--- config.mk ---
export PLATFORM = ihp-sg13g2
export DESIGN_NAME = hazard_ctrl
export DESIGN_NICKNAME = d
export VERILOG_FILES = /design/src/rtl/hazard_ctrl_pkg.sv /design/src/rtl/hazard_ctrl_md_busy_ctr.sv /design/src/rtl/hazard_ctrl.sv
export SDC_FILE = /design/constraint.sdc
export NUM_CORES = 1
export LEC_CHECK = 0
export ABC_AREA = 1
export BUFFER_PORTS_ARGS = -buffer_cell sg13g2_buf_2
export CELL_PAD_IN_SITES_DETAIL_PLACEMENT = 1
export CELL_PAD_IN_SITES_GLOBAL_PLACEMENT = 1
export CORE_ASPECT_RATIO = 1.25
export CORE_UTILIZATION = 29
export CTS_BUF_LIST = sg13g2_buf_4
export CTS_CLUSTER_SIZE = 7
export DETAILED_ROUTE_END_ITERATION = 12
export PLACE_DENSITY_LB_ADDON = 0.1
export SLEW_MARGIN = 15
export SYNTH_ARGS = -nofsm -noshare
export SYNTH_HDL_FRONTEND = slang
export SYNTH_SLANG_ARGS = --single-unit
export TNS_END_PERCENT = 10
--- constraint.sdc ---
create_clock -name clk -period 1.1 [get_ports clk]
set_input_delay 0.22 -clock clk [delete_from_list [all_inputs] [get_ports clk]]
set_output_delay 0.22 -clock clk [all_outputs]
set_load 0.02 [all_outputs]
--- src/rtl/hazard_ctrl_pkg.sv ---
// Shared encodings for the pipeline hazard controller: result-source codes,
// Tnew lookup per stage, bypass-select codes and the "operand unused" tuse.
package hazard_ctrl_pkg;

    localparam logic [2:0] RES_NW  = 3'd0;
    localparam logic [2:0] RES_ALU = 3'd1;
    localparam logic [2:0] RES_DM  = 3'd2;
    localparam logic [2:0] RES_PC  = 3'd3;
    localparam logic [2:0] RES_MD  = 3'd4;
    localparam logic [2:0] RES_CP0 = 3'd5;

    localparam logic [1:0] TNEW_E_ALU   = 2'd1;
    localparam logic [1:0] TNEW_E_DM    = 2'd2;
    localparam logic [1:0] TNEW_E_PC    = 2'd0;
    localparam logic [1:0] TNEW_E_MD    = 2'd1;
    localparam logic [1:0] TNEW_E_CP0   = 2'd2;
    localparam logic [1:0] TNEW_M_DM    = 2'd1;
    localparam logic [1:0] TNEW_M_CP0   = 2'd1;
    localparam logic [1:0] TNEW_M_OTHER = 2'd0;

    localparam logic [1:0] TUSE_NONE = 2'd3;

    localparam logic [1:0] FWD_RF = 2'd0;
    localparam logic [1:0] FWD_E  = 2'd1;
    localparam logic [1:0] FWD_M  = 2'd2;
    localparam logic [1:0] FWD_W  = 2'd3;

    // Codes 6 and 7 are reserved and behave like "no write".
    function automatic logic is_writer(input logic [2:0] res, input logic [4:0] wa);
        return (res != RES_NW) && (res <= RES_CP0) && (wa != 5'd0);
    endfunction

    function automatic logic [1:0] tnew_e(input logic [2:0] res);
        case (res)
            RES_ALU: return TNEW_E_ALU;
            RES_DM:  return TNEW_E_DM;
            RES_PC:  return TNEW_E_PC;
            RES_MD:  return TNEW_E_MD;
            RES_CP0: return TNEW_E_CP0;
            default: return 2'd0;
        endcase
    endfunction

    function automatic logic [1:0] tnew_m(input logic [2:0] res);
        case (res)
            RES_DM:  return TNEW_M_DM;
            RES_CP0: return TNEW_M_CP0;
            default: return TNEW_M_OTHER;
        endcase
    endfunction

endpackage

--- src/rtl/hazard_ctrl_md_busy_ctr.sv ---
// Multiply/divide busy counter: loads the operation latency on a start and
// counts down to zero; a start while busy reloads.
module md_busy_ctr
    import hazard_ctrl_pkg::*;
#(
    parameter int MULT_CYCLES = 5,
    parameter int DIV_CYCLES  = 10
) (
    input  logic clk,
    input  logic rst,
    input  logic start_i,
    input  logic div_i,
    input  logic flush_i,
    output logic busy_o
);

    localparam int MAX_CYCLES = (MULT_CYCLES > DIV_CYCLES) ? MULT_CYCLES : DIV_CYCLES;
    localparam int CW = $clog2(MAX_CYCLES + 1);

    logic [CW-1:0] count_q, count_d;

    // A flushed start belongs to a squashed instruction, so it never loads.
    always_comb begin
        count_d = count_q;
        if (start_i && !flush_i) begin
            count_d = div_i ? CW'(DIV_CYCLES) : CW'(MULT_CYCLES);
        end else if (count_q != '0) begin
            count_d = count_q - CW'(1);
        end
    end

    always_ff @(posedge clk) begin
        if (rst) begin
            count_q <= '0;
        end else begin
            count_q <= count_d;
        end
    end

    assign busy_o = (count_q != '0);

endmodule

--- src/rtl/hazard_ctrl.sv ---
// Five-stage MIPS hazard/forwarding controller. Define HZ_FORWARD_EN to enable
// bypassing; without it every RAW dependency on E/M/W stalls in D.
module hazard_ctrl
    import hazard_ctrl_pkg::*;
#(
    parameter int MULT_CYCLES = 5,
    parameter int DIV_CYCLES  = 10
) (
    input  logic       clk,
    input  logic       rst,
    input  logic [4:0] ra1D,
    input  logic [4:0] ra2D,
    input  logic [1:0] tuse_rsD,
    input  logic [1:0] tuse_rtD,
    input  logic       md_useD,
    input  logic [4:0] ra1E,
    input  logic [4:0] ra2E,
    input  logic [4:0] waE,
    input  logic [2:0] resE,
    input  logic       md_startE,
    input  logic       md_divE,
    input  logic [4:0] ra2M,
    input  logic [4:0] waM,
    input  logic [2:0] resM,
    input  logic [4:0] waW,
    input  logic [2:0] resW,
    input  logic       exc_flush,
    output logic       stall,
    output logic       e_clr,
    output logic [1:0] fwd_rsD,
    output logic [1:0] fwd_rtD,
    output logic [1:0] fwd_rsE,
    output logic [1:0] fwd_rtE,
    output logic       fwd_rtM,
    output logic       md_busy
);

    logic validE, validM, validW;
    logic useRs, useRt;
    logic rawStall, mdStall, ctrBusy;
    logic [1:0] selRsD, selRtD, selRsE, selRtE;
    logic selRtM;

    md_busy_ctr #(
        .MULT_CYCLES(MULT_CYCLES),
        .DIV_CYCLES (DIV_CYCLES)
    ) u_md_busy_ctr (
        .clk    (clk),
        .rst    (rst),
        .start_i(md_startE),
        .div_i  (md_divE),
        .flush_i(exc_flush),
        .busy_o (ctrBusy)
    );

    assign validE = is_writer(resE, waE);
    assign validM = is_writer(resM, waM);
    assign validW = is_writer(resW, waW);
    assign useRs  = (ra1D != 5'd0) && (tuse_rsD != TUSE_NONE);
    assign useRt  = (ra2D != 5'd0) && (tuse_rtD != TUSE_NONE);

`ifdef HZ_FORWARD_EN
    logic [1:0] tnewE, tnewM;
    assign tnewE = tnew_e(resE);
    assign tnewM = tnew_m(resM);

    // Stall only when the producer cannot deliver before the consumer needs it.
    always_comb begin
        rawStall = 1'b0;
        if (useRs && ((validE && waE == ra1D && tnewE > tuse_rsD) ||
                      (validM && waM == ra1D && tnewM > tuse_rsD))) begin
            rawStall = 1'b1;
        end
        if (useRt && ((validE && waE == ra2D && tnewE > tuse_rtD) ||
                      (validM && waM == ra2D && tnewM > tuse_rtD))) begin
            rawStall = 1'b1;
        end
    end

    always_comb begin
        selRsD = FWD_RF;
        selRtD = FWD_RF;
        selRsE = FWD_RF;
        selRtE = FWD_RF;
        selRtM = 1'b0;
        if (validE && waE == ra1D && tnewE == 2'd0)      selRsD = FWD_E;
        else if (validM && waM == ra1D && tnewM == 2'd0) selRsD = FWD_M;
        else if (validW && waW == ra1D)                  selRsD = FWD_W;
        if (validE && waE == ra2D && tnewE == 2'd0)      selRtD = FWD_E;
        else if (validM && waM == ra2D && tnewM == 2'd0) selRtD = FWD_M;
        else if (validW && waW == ra2D)                  selRtD = FWD_W;
        if (validM && waM == ra1E && tnewM == 2'd0)      selRsE = FWD_M;
        else if (validW && waW == ra1E)                  selRsE = FWD_W;
        if (validM && waM == ra2E && tnewM == 2'd0)      selRtE = FWD_M;
        else if (validW && waW == ra2E)                  selRtE = FWD_W;
        if (validW && waW == ra2M)                       selRtM = 1'b1;
    end
`else
    logic unused_fwd_tags;
    assign unused_fwd_tags = ^{ra1E, ra2E, ra2M};

    // No bypass network: any in-flight write to a used source must drain first.
    always_comb begin
        rawStall = 1'b0;
        if (useRs && ((validE && waE == ra1D) || (validM && waM == ra1D) ||
                      (validW && waW == ra1D))) begin
            rawStall = 1'b1;
        end
        if (useRt && ((validE && waE == ra2D) || (validM && waM == ra2D) ||
                      (validW && waW == ra2D))) begin
            rawStall = 1'b1;
        end
    end

    assign selRsD = FWD_RF;
    assign selRtD = FWD_RF;
    assign selRsE = FWD_RF;
    assign selRtE = FWD_RF;
    assign selRtM = 1'b0;
`endif

    assign mdStall = md_useD && (md_startE || ctrBusy);

    assign stall   = !rst && (rawStall || mdStall);
    assign e_clr   = stall;
    assign md_busy = !rst && ctrBusy;
    assign fwd_rsD = rst ? FWD_RF : selRsD;
    assign fwd_rtD = rst ? FWD_RF : selRtD;
    assign fwd_rsE = rst ? FWD_RF : selRsE;
    assign fwd_rtE = rst ? FWD_RF : selRtE;
    assign fwd_rtM = !rst && selRtM;

endmodule

==> impl_metrics.tcl, run 1 <==
set metrics [dict create \
    max-cap-violations 0 \
    hold_class "primary input to flip-flop" \
    power_switching_w 0.000268 \
    grt_max_degree 5 \
    die_x_um 98.1 \
    synth_simple_gate_area_frac 0.416 \
    synth_comb_area_leader "simple AND/OR/NAND/NOR gates" \
    max_freq_mhz 803 \
    numCtsBuffers 3 \
    peakVddDrop_mv 2.90 \
    clockPowerShare 0.167 \
    drv_fanout 0 \
    core_um2 4720 \
    cts_tree "done" \
    rsz0062_at_grt "yes" \
    tap_cells 0 \
    final_util 0.492 \
    finClkSkew_ns 0.00129 \
    status "complete, but fails checks" \
    globalRouteOverflowTotal 0 \
    reg_top3 "u_md_busy_ctr.count_q x4" \
    rows 20 \
    grt_pass1_wl_mm 6.78 \
    synthMuxAreaShare 0 \
    n_antenna_cell 0 \
    ctsRootBufferMaster "buf_4" \
    powerDensity_nw_per_um2 359 \
    wl_per_cell_um 22.6 \
    die_h_um 114 \
    dp_hpwl_mm 3.96 \
    layout.nets 260 \
    cts.sinks 4 \
    violations "negative setup slack" \
    setup_violations 2 \
    die_area_um2 11200 \
    power.share.switching 0.322 \
    viasPerCell 4.82 \
    synth_seq_area_share 0.136 \
    tightest_slew_ns 0.129 \
    synth-compound-area-share 0.0552 \
    gp_congestion 0.506 \
    portBuffers 46 \
    yosys.area_share.xor_xnor 0.302 \
    wl_metal2_mm 2.76 \
    wl_metal4_um 18 \
    fin_area_um2 2320 \
    drt-initial-drc-count 24 \
    path_clk_slew_ns 0.03 \
    critPathLaunchType "primary input" \
    grt_use_total 0.0555 \
    ys_warn_count 1 \
    endpoint_kind "primary output" \
    wirelength_mm 4.50 \
    power_frac_comb 0.526 \
    metal4_usage 0 \
    vias 960 \
    min_period_over_period 1.13 \
    crit_arrival_ns 1.03 \
    slew_violations 0 \
    cts_buffer_depth 2 \
    syn_area_um2 1440 \
    finalHoldViolCount 0 \
    synth_cell_types 21 \
    drt-pass1-iter-count 4 \
    synth_flop_cell "dfrbpq_1" \
    antenna_found_initial 0 \
    syn_inst 137 \
    crit_type "primary input to primary output" \
    dr_wl_metal3_mm 1.72 \
    largest_register "u_md_busy_ctr.count_q" \
    area_delta_synth_final_pct 60.6 \
    dpl-instance-area_um2 1950 \
    h-tree-depth 1 \
    crit_fanout 3 \
    ant_nets 0 \
    p_leak_nw 145 \
    io_pins 71 \
    cts_hold_buf 0 \
    drc 0 \
    cp.required_ns 0.88 \
    fin_crit_ns 1.25 \
    largest_register_ffs 4 \
    synth.avg_cell_area_um2 10.5 \
    clk_latency_ns 0.15 \
    intPower_w 0.000564 \
    metal2_usage 0.156 \
    ys_ff_latch 4 \
    initial_core_util 0.306 \
    first_global_vias 1054 \
    grtUsagemetal3 0.0768 \
    worst_slack_ns -0.146 \
    layout-drive-gt1-share 0.357 \
    grt.busiest_layer "Metal2" \
    relSlewSlack 0.948 \
    power_frac_seq 0.306 \
]
[per-stage QoR]
stage / TNS [ns] / power (W) / setup slack [ns] / cells / hold slack, ns
after global placement: -0.287 / 0.000598 / -0.143 / 194 / 0.305
after detailed placement: -0.322 / 0.000610 / -0.162 / 194 / 0.319
final: -0.292 / 0.000832 / -0.146 / 199 / 0.208
after global routing: -0.532 / 0.000889 / -0.266 / 199 / 0.215
after floorplan: 0 / 0.000475 / 0.000626 / 148 / 0.273
after CTS: -0.278 / 0.000813 / -0.139 / 197 / 0.209
[worst paths after layout]
check / slack (ns) / from / cells past startpoint / end
min reg2reg: 0.32 / u_md_busy_ctr.count_q[3] / 2 / u_md_busy_ctr.count_q[3]
min: 0.21 / rst / 2 / u_md_busy_ctr.count_q[3]
max: -0.15 / waE[4] / 10 / e_clr
max reg2reg: 0.18 / u_md_busy_ctr.count_q[0] / 8 / u_md_busy_ctr.count_q[1]
[worst max-delay path, stage by stage]
cell	delay, ns
buf_16	0.06
buf_8	0.07
xor2_1	0.10
nor2_1	0.08
nand3_1	0.10
nand3_1	0.05
nand2_1	0.06
nor2b_2	0.10
nor2b_2	0.09
buf_8	0.10
[synthesized netlist by cell type (3+ instances only)]
| cell type | count | area, µm² |
|---|---|---|
| xor2_1 | 26 | 377 |
| nor2_1 | 28 | 203 |
| xnor2_1 | 4 | 58.1 |
| nand2_1 | 21 | 152 |
| nor3_1 | 7 | 63.5 |
| buf_1 | 10 | 72.6 |
| o21ai_1 | 3 | 27.2 |
| inv_1 | 7 | 38.1 |
| dfrbpq_1 | 4 | 196 |
| nand3_1 | 11 | 99.8 |
[routing by layer]
layer / up-vias / share of wire
Metal1: 534 / -
Metal2: 418 / 0.61
Metal3: 8 / 0.38
Metal4: 0 / 0.0040
Metal5: - / 0
[area by class of cell]
class | instances | area [µm²]
clock buffers | 3 | 43.5
fillers | 374 | 2400
inverters | 8 | 45.4
multi-input cells | 113 | 1190
flip-flops and latches | 4 | 196
tie cells | 13 | 94.3
repair buffers | 58 | 746
[cells by family (layout without fill, tap and decap cells)]
logic type / after synthesis / count (layout)
buffers and inverters: 18 / 69
DFF: 4 / 4
other: 2 / 13
AOI/OAI and AO/OA: 8 / 8
xor gates and xnor gates: 30 / 30
and+or+nand+nor: 75 / 75
[repair_timing]
item,in CTS,in global routing
setup endpoints to repair,2,2
pin swaps,21,6
resized for setup,32,4
setup buffers,0,2
[power groups by stage]
stage               Clock, W  Combinational, W  Sequential [W]
floorplan                  0          0.000221        0.000254
finish              0.000139          0.000438        0.000255
CTS                 0.000142          0.000416        0.000255
global route        0.000150          0.000483        0.000256
global placement           0          0.000340        0.000257
detailed placement         0          0.000354        0.000256
[cells in the final DEF (no fill, tap or decap)]
cell | synthesis | final
a21o_1 | 1 | 1
a21oi_1 | 2 | 1
a21oi_2 | 0 | 1
a22oi_1 | 2 | 2
buf_1 | 10 | 11
buf_16 | 0 | 2
buf_2 | 0 | 31
buf_4 | 0 | 7
buf_8 | 0 | 10
dfrbpq_1 | 4 | 4
inv_1 | 7 | 7
inv_2 | 1 | 1
nand2_1 | 21 | 18
nand2_2 | 1 | 4
nand2b_1 | 2 | 2
nand3_1 | 11 | 11
nor2_1 | 28 | 23
nor2_2 | 2 | 7
nor2b_2 | 1 | 3
nor3_1 | 7 | 2
nor3_2 | 0 | 5
o21ai_1 | 3 | 3
tiehi | 1 | 4
tielo | 1 | 9
xnor2_1 | 4 | 4
xor2_1 | 26 | 26
Power figures use the tool's default switching activity.
==> inputs of run 2 (changes only) <==
Settings changed: CORE_MARGIN set to 30, SKIP_CTS_REPAIR_TIMING set to 1.
==> run 2 against run 1 <==
  * The run still ends with negative setup slack unresolved
  * Critical path type unchanged
  * Global-route usage down 1.7 points
  * Largest cell class unchanged
  * Cell count up 1.5%
  * Non-clock buffer count up 3
  * Hold slack worse by 0.0026 ns
  * Sequential share of layout area down 0.092 points
  * First-iteration DRC count down 33%
==> impl_metrics.tcl, run 2 (synthesis gave the netlist of run 1 again) <==
set metrics [dict create \
    cts_buffer_depth 2 \
    max_freq_mhz 817 \
    antenna_found_initial 0 \
    grt_pass1_wl_mm 7.34 \
    setup_violations 2 \
    layout_commonest_cell "buf_2" \
    area_delta_synth_final_pct 62.3 \
    violations "negative setup slack" \
    portBuffers 46 \
    grt_use_total 0.0386 \
    min_period_over_period 1.11 \
    dp_hpwl_mm 4.59 \
    reg2regPathDepth 8 \
    p_total_w 0.000830 \
    drc 0 \
    drt-initial-drc-count 16 \
    cp.required_ns 0.88 \
    h-tree-depth 1 \
    crit_type "primary input to primary output" \
    r2r_start "u_md_busy_ctr.count_q[1]" \
    first_global_vias 1063 \
    wl_metal4_um 6 \
    fill_cells 367 \
    cts_tree "done" \
    p_leak_nw 145 \
    tightest_slew_ns 0.136 \
    r2r_slack_ns 0.16 \
    die_area_um2 17100 \
    min_to "u_md_busy_ctr.count_q[3]" \
    gp_congestion 0.553 \
    worst_slack_ns -0.124 \
    initial_core_util 0.304 \
    hp-start "rst" \
    reg_top3 "u_md_busy_ctr.count_q x4" \
    finalHoldViolCount 0 \
    die_h_um 139 \
    numCtsBuffers 3 \
    globalRouteOverflowTotal 0 \
    cp_slowest_cell "xor2_1" \
    dr_wl_metal3_mm 2.12 \
    vias 966 \
    largest_register_ffs 4 \
    wirelength_mm 5.14 \
    tap_cells 0 \
    peakVddDrop_mv 9.87 \
    fin_setup_tns_ns -0.248 \
    wl_per_cell_um 25.4 \
    rows 20 \
    path_clk_slew_ns 0.03 \
    cp_slowest_stage_delay_ns 0.11 \
    ant_nets 0 \
    crit_arrival_ns 1.00 \
    wl_metal2_mm 3.01 \
    largest_register "u_md_busy_ctr.count_q" \
    io_pins 71 \
    finClkSkew_ns 0.00145 \
    status "complete, but fails checks" \
    seqCellArea_um2 196 \
    clk_latency_ns 0.15 \
    critPathLaunchType "primary input" \
    ctsRootBufferMaster "buf_4" \
    path_cells "buf_2 -> xor2_1 -> nor3_2 -> nand3_1 -> nand3_1 -> nand2_1 -> nor2b_2 -> nor2b_2 -> buf_8" \
    grt_max_degree 5 \
    hold_class "primary input to flip-flop" \
    max-cap-violations 0 \
    rsz0062_at_grt "yes" \
    cts.sinks 4 \
    fin_crit_ns 1.22 \
    multi_input_area_um2 1200 \
    die_x_um 123 \
    layout.nets 263 \
    drt-pass1-iter-count 3 \
    slew_violations 0 \
    drv_fanout 0 \
    r2r-end "u_md_busy_ctr.count_q[1]" \
    core_um2 4750 \
    final_cell_mix "buf_2 (32), xor2_1 (26), nor2_1 (21)" \
    viasPerCell 4.78 \
    place_ws_ns -0.168 \
    relSlewSlack 0.946 \
    n_antenna_cell 0 \
    crit_fanout 4 \
    min_path_cells 2 \
    powerDensity_nw_per_um2 354 \
    layout-drive-gt1-share 0.371 \
    endpoint_kind "primary output" \
]
[run 2: cell types whose count changed in the layout (fill, tap and decap cells not counted), sizes merged]
cell | previous run | this run
buf | 61 | 64
[run 2: how the worst max path moves through the flow]
stage	start	endpoint	slack (ns)	depth (start not counted)
after floorplan	waE[0]	stall	0.0006	8
after global placement	ra1D[4]	e_clr	-0.15	9
after detailed placement	waE[1]	stall	-0.17	12
after CTS	u_md_busy_ctr.count_q[0]	stall	-0.17	9
after global routing	resW[2]	e_clr	-0.18	12
final	ra1D[1]	e_clr	-0.12	9
[run 2: report_power, final]
| group | total, W | switching [W] | internal [W] |
|---|---|---|---|
| Sequential | 0.000257 | 0.0000122 | 0.000245 |
| Clock | 0.000139 | 0.0000397 | 0.0000989 |
| Combinational | 0.000434 | 0.000217 | 0.000217 |
[run 2: cell type report]
class,count,area share
inverters,8,0.0193
multi-input cells,113,0.514
tie cells,13,0.0402
repair buffers,61,0.324
flip-flops and latches,4,0.0836
clock buffers,3,0.0186
[run 2: per-stage QoR]
step | util | area [µm²] | instances | hold slack (ns)
after floorplan | - | 1530 | 148 | 0.273
after global placement | 0.415 | 1970 | 198 | 0.307
after detailed placement | 0.415 | 1970 | 198 | 0.312
after CTS | 0.424 | 2020 | 201 | 0.205
after global routing | 0.493 | 2340 | 202 | 0.208
final | 0.493 | 2340 | 202 | 0.206
[run 2: per-layer routing]
metal   global-route usage  up-vias  share of wire
Metal2              0.0959      420           0.59
Metal5                   0        -              0
Metal4                   0        0         0.0012
Metal3              0.0625        2           0.41
Metal1                   -      544              -
[run 2: critical path, delay by kind of cell]
kind	cells	cell delay (ns)
and+or+nand+nor	6	0.47
xor gates and xnor gates	1	0.11
buffers and inverters	2	0.19
==> inputs of run 3 (changes only) <==
Settings changed: CORE_MARGIN 30 to 35, CTS_BUF_LIST sg13g2_buf_4 to sg13g2_buf_2 sg13g2_buf_4 sg13g2_buf_8.
==> run 3 against run 2 <==
  * The run still ends with negative setup slack unresolved
  * Register-to-register slack got worse by 0.07 ns
  * Critical path type unchanged
  * Sequential power about the same
  * Worst setup slack got worse by 0.033 ns
  * Wire length increased by 6.4%
  * Flip-flop and latch count unchanged
==> impl_metrics.tcl, run 3 (synthesis gave the netlist of run 1 again) <==
set metrics [dict create \
    r2r-end "u_md_busy_ctr.count_q[1]" \
    wl_metal4_um 28 \
    first_global_vias 1034 \
    core_um2 4750 \
    gp_congestion 0.540 \
    viasPerCell 4.64 \
    fin_setup_tns_ns -0.315 \
    largest_register_ffs 4 \
    globalRouteOverflowTotal 0 \
    cp.required_ns 0.88 \
    p_leak_nw 148 \
    cp_top_family "simple AND/OR/NAND/NOR gates" \
    portBuffers 46 \
    cp_slowest_stage_delay_ns 0.11 \
    crit_fanout 3 \
    grt_use_total 0.0361 \
    clk_latency_ns 0.16 \
    layout.nets 267 \
    grt_max_degree 5 \
    r2r_start "u_md_busy_ctr.count_q[1]" \
    fill_cells 394 \
    critPathLaunch "waE[3]" \
    min_period_over_period 1.14 \
    seqCellArea_um2 198 \
    reg_top3 "u_md_busy_ctr.count_q x4" \
    crit_type "primary input to primary output" \
    vias 955 \
    peakVddDrop_mv 5.97 \
    powerDensity_nw_per_um2 386 \
    cts_buffer_depth 2 \
    die_x_um 133 \
    area_delta_synth_final_pct 52.5 \
    fin_crit_ns 1.26 \
    path_cells "buf_2 -> buf_1 -> xor2_1 -> nor3_2 -> nand2_1 -> nand3_1 -> nand2_1 -> nand2_1 -> nor2b_2 -> nor2b_2 -> buf_8" \
    wl_metal2_mm 3.35 \
    critPathLaunchType "primary input" \
    cts_tree "done" \
    finalHoldViolCount 0 \
    slew_violations 0 \
    wirelength_mm 5.47 \
    die_h_um 149 \
    cp_slowest_cell "xor2_1" \
    n_antenna_cell 0 \
    drt-initial-drc-count 61 \
    crit_buf_inv 3 \
    drt-pass1-iter-count 4 \
    numCtsBuffers 3 \
    dp_hpwl_mm 4.96 \
    cts.sinks 4 \
    dr_wl_metal3_mm 2.09 \
    grt_pass1_wl_mm 7.65 \
    tightest_slew_ns 0.123 \
    violations "negative setup slack" \
    relSlewSlack 0.951 \
    max_freq_mhz 795 \
    rsz0062_at_grt "yes" \
    reg2regPathDepth 9 \
    largest_register "u_md_busy_ctr.count_q" \
    layout-drive-gt1-share 0.320 \
    endpoint_kind "primary output" \
    crit_end "e_clr" \
    setup_violations 2 \
    ant_nets 0 \
    place_ws_ns -0.150 \
    rows 20 \
    status "complete, but fails checks" \
    hold_class "primary input to flip-flop" \
    critical_path_depth 11 \
    tap_cells 0 \
    path_clk_slew_ns 0.03 \
    crit_arrival_ns 1.04 \
    layout_commonest_cell "buf_2" \
    ctsRootBufferMaster "buf_4" \
    h-tree-depth 1 \
    finClkSkew_ns 0.00320 \
    final_cell_mix "buf_2 (40), xor2_1 (26), nor2_1 (25)" \
    io_pins 71 \
    drc 0 \
    multi_input_area_um2 1170 \
    initial_core_util 0.304 \
    wl_per_cell_um 26.5 \
    crit_top_cell "nand2_1" \
    die_area_um2 19800 \
    antenna_found_initial 0 \
    worst_slack_ns -0.157 \
    r2r_slack_ns 0.09 \
    drv_fanout 0 \
    max-cap-violations 0 \
]
run 3: cell count changes in the layout (fill, tap and decap cells not counted), moves of 4 or more:
cell / before / now
nor2_1: 21 / 25
buf_8: 9 / 3
nor2_2: 9 / 5
nand2_2: 5 / 1
buf_2: 32 / 40
nand2_1: 17 / 21
buf_1: 13 / 18
run 3: through the flow:
stage | total power [W] | util | instance area (µm²) | instances | hold slack [ns]
final | 0.000850 | 0.463 | 2200 | 206 | 0.199
after global routing | 0.000907 | 0.463 | 2200 | 206 | 0.208
after CTS | 0.000760 | 0.423 | 2010 | 200 | 0.198
after detailed placement | 0.000617 | 0.414 | 1970 | 197 | 0.313
after global placement | 0.000602 | 0.414 | 1970 | 197 | 0.308
after floorplan | 0.000475 | - | 1530 | 148 | 0.273
run 3: worst min-delay path by stage:
stage | from | endpoint | slack [ns] | depth (start not counted)
final | rst | u_md_busy_ctr.count_q[3] | 0.20 | 2
after floorplan | rst | u_md_busy_ctr.count_q[3] | 0.27 | 1
after detailed placement | u_md_busy_ctr.count_q[3] | u_md_busy_ctr.count_q[3] | 0.31 | 2
after CTS | rst | u_md_busy_ctr.count_q[3] | 0.20 | 2
after global routing | rst | u_md_busy_ctr.count_q[0] | 0.21 | 2
after global placement | u_md_busy_ctr.count_q[3] | u_md_busy_ctr.count_q[3] | 0.31 | 2
run 3: report_power, final:
group          internal (W)  switching, W  total [W]
Combinational      0.000222      0.000228   0.000449
Clock             0.0000990     0.0000422   0.000141
Sequential         0.000247     0.0000124   0.000260
run 3: area by class of cell:
cell class                 count  share of cell area
multi-input combinational    113               0.530
timing repair buffer          65               0.297
sequential                     4              0.0898
tie                           13              0.0428
inverter                       8              0.0206
clock buffer                   3              0.0198
run 3: per-layer routing:
layer   share of wire  GRT usage
Metal4         0.0051          0
Metal2           0.61     0.0948
Metal3           0.38     0.0541
Metal5              0          0
